==> config.mk <==
export PLATFORM = asap7
export DESIGN_NAME = text_vram_arbiter
export DESIGN_NICKNAME = d
export VERILOG_FILES = /design/src/rtl/text_vram_pkg.sv /design/src/rtl/text_vram_arbiter.sv
export SDC_FILE = /design/constraint.sdc
export NUM_CORES = 1
export LEC_CHECK = 0
export BUFFER_PORTS_ARGS = -buffer_cell BUFx2_ASAP7_75t_R
export CAP_MARGIN = 20
export CORE_ASPECT_RATIO = 1.4
export CORE_UTILIZATION = 40
export CORNER = WC
export CTS_BUF_LIST = BUFx16f_ASAP7_75t_R
export CTS_CLUSTER_DIAMETER = 8
export CTS_CLUSTER_SIZE = 24
export DETAILED_ROUTE_END_ITERATION = 8
export GPL_TIMING_DRIVEN = 0
export PLACE_DENSITY = 0.71
export SLEW_MARGIN = 20
export SYNTH_ARGS = -nofsm -noshare
export SYNTH_HDL_FRONTEND = slang
export SYNTH_SLANG_ARGS = --single-unit
==> constraint.sdc <==
# times in ps, capacitances in fF
create_clock -name clk -period 543 [get_ports clk]
set_input_delay 108.6 -clock clk [delete_from_list [all_inputs] [get_ports clk]]
set_output_delay 108.6 -clock clk [all_outputs]
set_load 5 [all_outputs]
==> src/rtl/text_vram_pkg.sv <==
// Shared constants and types for the text VRAM port arbiter.
// 80x30 characters, two characters per 32-bit word.
package text_vram_pkg;

  localparam int COLS       = 80;
  localparam int ROWS       = 30;
  localparam int VRAM_WORDS = 1200;
  localparam int ADDR_W     = 11;

  typedef logic [ADDR_W-1:0] vram_addr_t;

  typedef enum logic [1:0] {
    C_IDLE,
    C_WAIT,
    C_RD,
    C_ACK
  } cpu_state_t;

endpackage

==> src/rtl/text_vram_arbiter.sv <==
// Single-port text VRAM arbiter: display fetches win the port,
// CPU accesses fill free cycles, CPU writes keep the display word fresh.
module text_vram_arbiter #(
  parameter int ADDR_W     = 11,
  parameter int VRAM_WORDS = 1200,
  parameter int MEM_RD_LAT = 1
) (
  input  logic              clk,
  input  logic              reset,
  input  logic              disp_active,
  input  logic [ADDR_W-1:0] disp_addr,
  input  logic              disp_refetch,
  output logic [31:0]       disp_rdata,
  input  logic              cpu_req,
  input  logic              cpu_we,
  input  logic [ADDR_W-1:0] cpu_addr,
  input  logic [31:0]       cpu_wdata,
  input  logic [3:0]        cpu_be,
  output logic              cpu_ack,
  output logic [31:0]       cpu_rdata,
  output logic              mem_en,
  output logic [3:0]        mem_we,
  output logic [ADDR_W-1:0] mem_addr,
  output logic [31:0]       mem_wdata,
  input  logic [31:0]       mem_rdata
);
  import text_vram_pkg::*;

  cpu_state_t state, state_d;

  logic [ADDR_W-1:0]     last_addr;
  logic                  refetch;
  logic [MEM_RD_LAT-1:0] rd_disp_q;
  logic [MEM_RD_LAT-1:0] rd_cpu_q;

  logic need;
  logic in_range;
  logic disp_go;
  logic cpu_go;
  logic hit;

  assign need = disp_active
              & ((disp_addr != last_addr)
              | refetch
              | disp_refetch);

  assign in_range = cpu_addr < ADDR_W'(VRAM_WORDS);

  assign hit = cpu_go & cpu_we
             & (cpu_addr == last_addr)
             & (|cpu_be);

  always_comb begin
    state_d   = state;
    disp_go   = 1'b0;
    cpu_go    = 1'b0;
    mem_en    = 1'b0;
    mem_we    = '0;
    mem_addr  = '0;
    mem_wdata = '0;
    if (!reset) begin
      disp_go = need;
      unique case (state)
        C_IDLE: begin
          // out-of-range accesses never touch the port
          if (cpu_req) begin
            if (!in_range)
              state_d = cpu_we ? C_ACK : C_RD;
            else if (need)
              state_d = C_WAIT;
            else
              cpu_go = 1'b1;
          end
        end
        C_WAIT: cpu_go = !need;
        C_RD:   state_d = C_ACK;
        C_ACK:  state_d = C_IDLE;
        default: state_d = C_IDLE;
      endcase
      if (disp_go) begin
        mem_en   = 1'b1;
        mem_addr = disp_addr;
      end else if (cpu_go) begin
        mem_en    = 1'b1;
        mem_addr  = cpu_addr;
        mem_we    = cpu_we ? cpu_be : 4'h0;
        mem_wdata = cpu_we ? cpu_wdata : 32'h0;
        state_d   = cpu_we ? C_ACK : C_RD;
      end
    end
  end

  always_ff @(posedge clk) begin
    if (reset) begin
      state      <= C_IDLE;
      last_addr  <= '0;
      refetch    <= 1'b1;
      rd_disp_q  <= '0;
      rd_cpu_q   <= '0;
      disp_rdata <= '0;
      cpu_ack    <= 1'b0;
      cpu_rdata  <= '0;
    end else begin
      state     <= state_d;
      cpu_ack   <= state_d == C_ACK;
      rd_disp_q <= MEM_RD_LAT'({rd_disp_q, disp_go});
      rd_cpu_q  <= MEM_RD_LAT'({rd_cpu_q, cpu_go & ~cpu_we});
      if (disp_go) begin
        last_addr <= disp_addr;
        refetch   <= 1'b0;
      end else if (hit) begin
        refetch <= 1'b1;
      end
      if (rd_disp_q[MEM_RD_LAT-1])
        disp_rdata <= mem_rdata;
      if (state == C_RD)
        cpu_rdata <= rd_cpu_q[MEM_RD_LAT-1] ? mem_rdata : 32'h0;
    end
  end

endmodule
==> impl_metrics.toml, run 1 <==
[run_status]
status = "complete, but fails checks"
violations = "setup timing"

[logic_synthesis]
yosysTopAreaCellShare_pct = 36.0
synthTopCellsByArea = "DFFHQNx1 36%, BUFx2 8.1%, AND3x1 8.0%"
synth.largest_area_cell = "DFFHQNx1"
ys_ff_latch = 81
async_flop_share_pct = 0
yosysWarnings = 1
ys_types = 29
syn_inst = 551
syn_area_um2 = 65.7
syn_avg_cell_area_um2 = 0.119
seq_area_frac_synth_pct = 36.0
ys.flop_type = "DFFHQNx1"
syn_nets = 647

[clock_tree]
cts-root-buf = "BUFx16f"
ctsHoldBuffers = 0
cts_tree = "built"
cts.clk_slew.worst_paths_ps = 18
htreeDepth = 3
clk_path_buf_depth = 2
cts_buffers = 9
worstSkewPairLatency_ps = 66
cts_num_sinks = 81

[power_and_ir_drop]
p_leak_nw = 1490
p_per_area_nw_per_um2 = 4580
max-vdd-ir-drop_mv = 3.62
power_mw = 0.436

[setup_path]
required_ps = 434
crit_path_end_kind = "output port"
critPathMaxStageDelay_ps = 81
reg2reg_depth = 7
reg2reg_from = "last_addr[6]"
path_cells = "BUFx3, XOR2x2, AND4x1, AND4x1, OA21x2, BUFx6f, BUFx4f, AND3x4, BUFx6f"
r2r_slack_ps = 77
r2r-end = "last_addr[0]"
crit_fanout = 5
cp.arrival_ps = 521
critPathSlowestCell = "DFFHQNx1"
crit_type = "register to output port"
start_kind = "register"

[floorplanning]
rows = 55
die_h_um = 17.2
fp.coreArea_um2 = 160
ios = 209
start_util_pct = 40.9
die_w_um = 12.8
die_area_um2 = 220

[drt]
firstDrtPassIters = 4
drc = 0
routed_wl_um = 1770
wl_m3_um = 847
wire_per_inst_um = 1.97
dr_wl_m4_um = 190
vias = 5697
wl_m2_um = 610
viasPerCell = 6.33
ant_nets = 0
initialDrtViolationCount = 70

[sta]
finalSetupViolCount = 48
fmax_mhz = 1590
fin_worst_skew_ps = 4.91
maxSlewViolCount = 0
tightest_slew_ps = 143
fin_ws_ps = -86.8
fin_crit_ps = 630
max_slew_margin_pct = 55.4
hold_viol = 0
finalCritPeriodShare_pct = 116
timing.setup.tns_ps = -3807
rsz0062_at_grt = "true"

[run]
max_cap_violations = 0

[grt]
grt_max_degree = 18
grt_pass1_wl_um = 2750
overflow = 0
grt_pass1_vias = 5660
track_usage_pct = 9.53

[layout]
finalNetCount = 881
area_growth_pct = 45.0
fillers = 828
antenna_cells = 0
layout_commonest_cell = "BUFx2"
utilization_pct = 59.4
final_area_um2 = 95.2
mostFrequentLayoutCells = "259 x BUFx2, 81 x DFFHQNx1, 73 x INVx1, 45 x OA211x2, 41 x AND3x1"
drive_above_1_share_pct = 60.3

[place]
place_ws_ps = -93.0
dpl-instance-area_um2 = 85.3
portBuffers = 208
gp_congestion = 0.585
dpl.hpwl_um = 1390

[hold_path]
hp-start = "reset"
worst_hold_path_type = "input port to register"
holdPathStages = 2
hold-path-endpoint = "refetch"
-- metrics by stage --
step	std cells	hold WS, ps
floorplan	551	117
global placement	869	122
detailed placement	869	122
CTS	897	84.3
global route	900	83.9
finish	900	84.8
-- cell families after synthesis --
kind of cell,share of synthesized area [%]
compound gates,20.5
flops,36.0
simple gates,22.5
xor+xnor,4.64
buf+inv,16.3
-- report_power, final --
group | internal (mW) | leakage, nW | total, mW | switching, mW
clock | 0.115 | 89.8 | 0.184 | 0.0688
sequential | 0.147 | 217 | 0.152 | 0.00431
combinational | 0.0497 | 1180 | 0.100 | 0.0492
total | 0.313 | 1490 | 0.436 | 0.122
-- registers in the layout (all words and copies together), names as in the netlist --
signal,flops
cpu_ack,1
disp_rdata,32
rd_cpu_q,1
state,2
refetch,1
rd_disp_q,1
last_addr,11
cpu_rdata,32
-- metal layers --
metal	vias up	share of wire, %	global-route usage [%]
M1	2253	-	-
M2	2905	34	19.3
M3	402	48	19.1
M4	137	11	3.79
M5	0	7.0	4.45
M6	0	0	0
M7	-	0	0
-- worst max path at each step --
stage | start | end | slack [ps]
floorplan | last_addr[3] | mem_addr[9] | -1
detailed placement | disp_addr[0] | mem_addr[2] | -93
global route | last_addr[0] | mem_addr[2] | -100
finish | last_addr[0] | mem_wdata[18] | -87
CTS | last_addr[0] | mem_wdata[30] | -96
global placement | disp_addr[0] | mem_addr[2] | -93
-- Yosys cell counts, types with 2 or more instances --
cell type	n
AND3x1	60
AO21x1	38
NOR2x1	2
AND3x2	10
AO32x1	11
OA22x2	2
BUFx6f	5
DFFHQNx1	81
AO22x1	2
INVx1	73
OR2x2	3
XOR2x2	13
OA211x2	45
AOI21x1	4
AOI22x1	3
BUFx3	14
XNOR2x2	6
NAND2x1	40
AND2x2	36
AND4x1	7
OR4x1	5
OAI21x1	7
BUFx2	73
AO31x2	2
OA21x2	5
-- layout make-up --
type                    count  area, um^2  share of cell area [%]
plain buffers              82        7.03                    7.38
clock buffers              11        3.53                    3.71
clock inverters             5        1.49                    1.56
inverters                  73        3.19                    3.35
multi-input cells         304        33.4                    35.1
flip-flops and latches     81        23.6                    24.8
well taps                 110        3.21                    3.37
repair buffers            234        19.8                    20.8
-- timing repair --
item | in CTS | in global routing
pin swaps | 4 | 15
resized for setup | 70 | 54
cloned | 1 | 2
endpoints found under the setup margin | 48 | 48
setup buffers | 12 | 11
-- critical path, delay by kind of cell, from the launching register on --
kind	cells	cell delay [ps]
buffers and inverters	4	136
AOI/OAI and AO/OA	1	49
xor gates and xnor gates	1	47
and+or+nand+nor	3	139
DFF	1	81
Note: power is estimated with default switching activity, not from simulation.
==> run 2: changes to the inputs <==
- CORE_UTILIZATION: 40 -> 45
- PLACE_DENSITY: 0.71 -> 0.78
==> impl_metrics.toml, run 2 (same netlist as run 1, synthesis figures left out) <==
[clock_tree]
cts_buffers = 9
cts_tree = "built"
clk_path_buf_depth = 2
cts.clk_slew.worst_paths_ps = 17
cts-root-buf = "BUFx16f"
cts_num_sinks = 81
worstSkewPairLatency_ps = 66
htreeDepth = 3
ctsHoldBuffers = 0

[layout]
utilization_pct = 64.5
stdcell_count = 891
finalNetCount = 878
antenna_cells = 0
layout_commonest_cell = "BUFx2"
drive_above_1_share_pct = 60.1
reg_top3 = "cpu_rdata x32, disp_rdata x32, last_addr x11"
mostFrequentLayoutCells = "268 x BUFx2, 81 x DFFHQNx1, 74 x INVx1, 45 x OA211x2, 41 x AND3x1"
area_growth_pct = 39.9

[setup_path]
start_kind = "register"
reg2reg_depth = 8
required_ps = 434
crit_fanout = 6
crit_path_end_kind = "output port"
cp.arrival_ps = 518
crit_type = "register to output port"

[floorplanning]
die_h_um = 16.3
die_area_um2 = 199
ios = 209
start_util_pct = 46.1
die_w_um = 12.2
fp.coreArea_um2 = 143
rows = 52

[grt]
grt_busiest_layer = "M3"
use_m4_pct = 3.90
overflow = 0
grt_max_degree = 15
grt_pass1_wl_um = 2690
track_usage_pct = 10.5
grtUsagem3_pct = 22.3
grt_pass1_vias = 5648
use_m2_pct = 20.0

[sta]
fin_crit_ps = 627
finalSetupViolCount = 48
maxSlewViolCount = 0
hold_viol = 0
fin_ws_ps = -84.0
max_slew_margin_pct = 58.5
rsz0062_at_grt = "true"
finalCritPeriodShare_pct = 115
fmax_mhz = 1590
tightest_slew_ps = 133
fin_worst_skew_ps = 4.92

[drt]
vias = 5635
wl_m3_um = 842
wl_m2_um = 566
initialDrtViolationCount = 128
drc = 0
firstDrtPassIters = 4
ant_nets = 0
dr_wl_m4_um = 200
routed_wl_um = 1740
wire_per_inst_um = 1.96
viasPerCell = 6.32

[power_and_ir_drop]
max-vdd-ir-drop_mv = 3.06
p_per_area_nw_per_um2 = 4400
p_leak_nw = 1400

[place]
dp.cells = 863
gp_congestion = 0.559
portBuffers = 208
dpl.hpwl_um = 1370

[run]
max_cap_violations = 0

[hold_path]
worst_hold_path_type = "input port to register"
holdPathStages = 2

[run_status]
status = "complete, but fails checks"
violations = "setup timing"
==> run 2: cell types whose count changed in the layout (fill, tap and decap cells not counted), sizes merged <==
cell | previous run | this run
BUF | 327 | 322
INV | 74 | 79
CKINVDC | 4 | 1
==> run 2: final cells by class <==
type / count / area, um^2
buffer: 82 / 6.71
clock buffer: 9 / 2.89
clock inverter: 7 / 0.787
fill: 762 / 50.6
inverter: 73 / 3.19
multi-input combinational: 304 / 32.7
sequential: 81 / 23.6
tap: 104 / 3.03
timing repair buffer: 231 / 19.0
==> run 2: power by group <==
group / internal [mW] / switching, mW / total, mW
Combinational: 0.0482 / 0.0482 / 0.0976
Sequential: 0.148 / 0.00427 / 0.152
Clock: 0.0937 / 0.0612 / 0.155
==> run 2: repair_timing <==
action | CTS | global route
endpoints found under the hold margin | 0 | 0
pin swaps | 8 | 13
setup endpoints to repair | 48 | 48
gates cloned | 2 | 1
resized for setup | 64 | 21
setup buffers | 12 | 8
==> run 2: routing by layer <==
metal	vias up	part of all wire (%)
M4	114	11
M5	0	7.6
M3	414	48
M1	2247	-
M7	-	0
M6	0	0
M2	2860	32
==> run 2: worst max-delay path, stage by stage, from the launching register on <==
cell and delay, ps:
DFFHQNx1 72, BUFx3 41, AO22x2 41, OR4x1 61
OR4x1 70, AND3x4 48, BUFx6f 31, AO32x1 51
BUFx6f 34
==> run 2: stage by stage <==
stage | TNS, ps | hold slack, ps | power, mW | worst slack, ps | instance area, um^2
finish | -3574 | 88.4 | 0.405 | -84.0 | 91.9
global placement | -3446 | 123 | 0.246 | -90.1 | 85.1
global route | -4214 | 84.9 | 0.415 | -95.8 | 91.9
floorplan | -1.57 | 117 | 0.220 | -1.08 | 66.9
CTS | -4099 | 87.2 | 0.404 | -92.5 | 91.1
detailed placement | -3552 | 122 | 0.247 | -89.7 | 85.1
==> run 2: path summary, 6_finish.rpt <==
path | slack (ps) | from | endpoint
setup / recovery | -84 | last_addr[5] | mem_addr[2]
hold / removal | 88 | reset | refetch
setup reg to reg | 85 | last_addr[5] | last_addr[0]
hold reg to reg | 123 | cpu_rdata[18] | cpu_rdata[18]
==> run 3: changes to the inputs <==
- ABC_AREA: not set -> 1
- CAP_MARGIN: 20 -> not set
==> impl_metrics.toml, run 3 <==
[run_status]
status = "complete, but fails checks"
violations = "setup timing"

[power_and_ir_drop]
power_frac_comb_pct = 28.9
p_per_area_nw_per_um2 = 5170
p_int_mw = 0.325
switchingPower_mw = 0.141
p_leak_nw = 1290
max-vdd-ir-drop_mv = 3.06
pwr-share-seq_pct = 35.1
switching_share_pct = 30.2
p_clk_share_pct = 36.0

[logic_synthesis]
synth_comb_area_leader = "compound AO/OA/AOI/OAI gates"
synth_compound_area_share_pct = 22.6
ys.flop_type = "DFFHQNx1"
seq_area_frac_synth_pct = 36.3
synthAdderAreaFrac_pct = 0
synth.largest_area_cell = "DFFHQNx1"
synthTopCellsByArea = "DFFHQNx1 36%, OA211x2 11%, BUFx2 11%"
synthTopCellsByCount = "94 x BUFx2, 93 x INVx1, 81 x DFFHQNx1"
ys_ff_latch = 81
syn_avg_cell_area_um2 = 0.115
synth-simple-area-share_pct = 20.1
synth_xor_area_share_pct = 2.28
syn_area_um2 = 65.1
syn_nets = 662
yosys.cell_count.top_type = "BUFx2"
yosysTopAreaCellShare_pct = 36.3
yosysWarnings = 1
ys_types = 29
syn_inst = 566
async_flop_share_pct = 0

[setup_path]
crit_path_end_kind = "output port"
start_kind = "register"
r2r-end = "last_addr[1]"
crit_type = "register to output port"
r2r_slack_ps = 85
cp.arrival_ps = 480
reg2reg_depth = 11
reg2reg_from = "last_addr[6]"
required_ps = 434
crit_fanout = 10

[floorplanning]
ios = 209
die_h_um = 16.2
start_util_pct = 45.9
rows = 52
fp.coreArea_um2 = 142
die_area_um2 = 198
die_w_um = 12.2

[clock_tree]
clk_path_buf_depth = 2
cts_buffers = 9
ctsHoldBuffers = 0
cts_tree = "built"
worstSkewPairLatency_ps = 66
cts.clk_slew.worst_paths_ps = 17
cts_num_sinks = 81
cts-root-buf = "BUFx16f"
htreeDepth = 3

[sta]
fin_worst_skew_ps = 5.17
finalCritPeriodShare_pct = 108
fin_crit_ps = 589
hold_viol = 0
max_slew_margin_pct = 71.4
maxSlewViolCount = 0
holdWs_ps = 95.0
fmax_mhz = 1700
fin_ws_ps = -45.6
tightest_slew_ps = 91.5
rsz0062_at_grt = "true"
finalSetupViolCount = 48

[place]
dpl.hpwl_um = 1400
place_ws_ps = -40.9
portBuffers = 208
gp_congestion = 0.577

[grt]
grt_pass1_vias = 5673
overflow = 0
track_usage_pct = 10.8
grt_pass1_wl_um = 2770
grt_max_degree = 16

[layout]
layout_commonest_cell = "BUFx2"
antenna_cells = 0
fillers = 795
finalNetCount = 910
drive_above_1_share_pct = 54.8
mostFrequentLayoutCells = "296 x BUFx2, 93 x INVx1, 81 x DFFHQNx1, 64 x OA211x2, 52 x AO21x1"
area_growth_pct = 38.6
reg_top3 = "cpu_rdata x32, disp_rdata x32, last_addr x11"

[run]
max_cap_violations = 0

[drt]
vias = 5699
wire_per_inst_um = 1.90
ant_nets = 0
firstDrtPassIters = 4
routed_wl_um = 1750
viasPerCell = 6.17
drc = 0
initialDrtViolationCount = 83

[hold_path]
hp-start = "cpu_we"
hold-path-endpoint = "state[0]"
holdPathStages = 3
worst_hold_path_type = "input port to register"
## run 3: worst max-delay path by stage
stage,from,to,slack (ps),depth (start not counted)
2_1_floorplan,disp_addr[6],mem_wdata[24],40,10
3_3_place_gp,cpu_addr[6],mem_wdata[0],-39,11
3_5_place_dp,cpu_addr[6],mem_wdata[0],-41,11
4_1_cts,last_addr[6],mem_wdata[0],-56,11
5_1_grt,last_addr[6],mem_wdata[0],-66,11
6_report,last_addr[6],mem_wdata[0],-46,11
## run 3: kinds of logic after synthesis
family / Yosys count
flip-flops: 81
AO/OA/AOI/OAI: 138
XOR/XNOR: 9
AND/OR/NAND/NOR: 142
buffers and inverters: 196
## run 3: layer usage
layer	GRT usage [%]	part of all wire, %	routed length, um
M4	3.65	9.8	171
M7	0	0	0
M3	23.4	52	903
M5	4.72	6.8	119
M6	0	0.057	1
M2	20.4	32	557
## run 3: area by class of cell
type	count	area (um^2)	share of cell area (%)
Buffer	100	7.96	8.82
Clock buffer	10	3.21	3.55
Clock inverter	6	0.787	0.872
Inverter	96	4.26	4.72
Multi-Input combinational cell	289	29.3	32.4
Sequential cell	81	23.6	26.2
Tap cell	104	3.03	3.36
Timing Repair Buffer	237	18.1	20.1
## run 3: timing repair
| item | CTS | global route |
|---|---|---|
| pin swaps | 7 | 6 |
| gates resized for setup | 39 | 4 |
| gates cloned | 1 | 0 |
| setup buffers | 22 | 6 |
| endpoints found under the setup margin | 47 | 48 |
## run 3: critical path, stage by stage, from the launching register on
cell	delay (ps)
DFFHQNx1	93
NAND2x1	35
OAI21x1	23
NOR2x1	25
NAND2x2	21
NOR3x1	24
OAI21x1	27
INVx3	25
BUFx12f	32
BUFx12f	28
AND3x1	39
BUFx3	39
## run 3: power groups by stage
stage                     registers [mW]  clock network (mW)  logic (mW)
after floorplan                    0.167                   0      0.0944
after global placement             0.168                   0       0.128
after detailed placement           0.168                   0       0.129
after CTS                          0.164               0.169       0.134
after global routing               0.164               0.173       0.141
final                              0.164               0.168       0.135
## run 3: metrics by stage
step / area, um^2 / cells / utilization (%) / TNS, ps / power (mW)
floorplan: 65.1 / 566 / - / 0 / 0.262
global placement: 83.3 / 878 / 58.8 / -1157 / 0.295
detailed placement: 83.3 / 878 / 58.8 / -1304 / 0.297
CTS: 89.8 / 917 / 63.3 / -2093 / 0.467
global route: 90.3 / 923 / 63.7 / -2663 / 0.478
finish: 90.3 / 923 / 63.7 / -1709 / 0.467
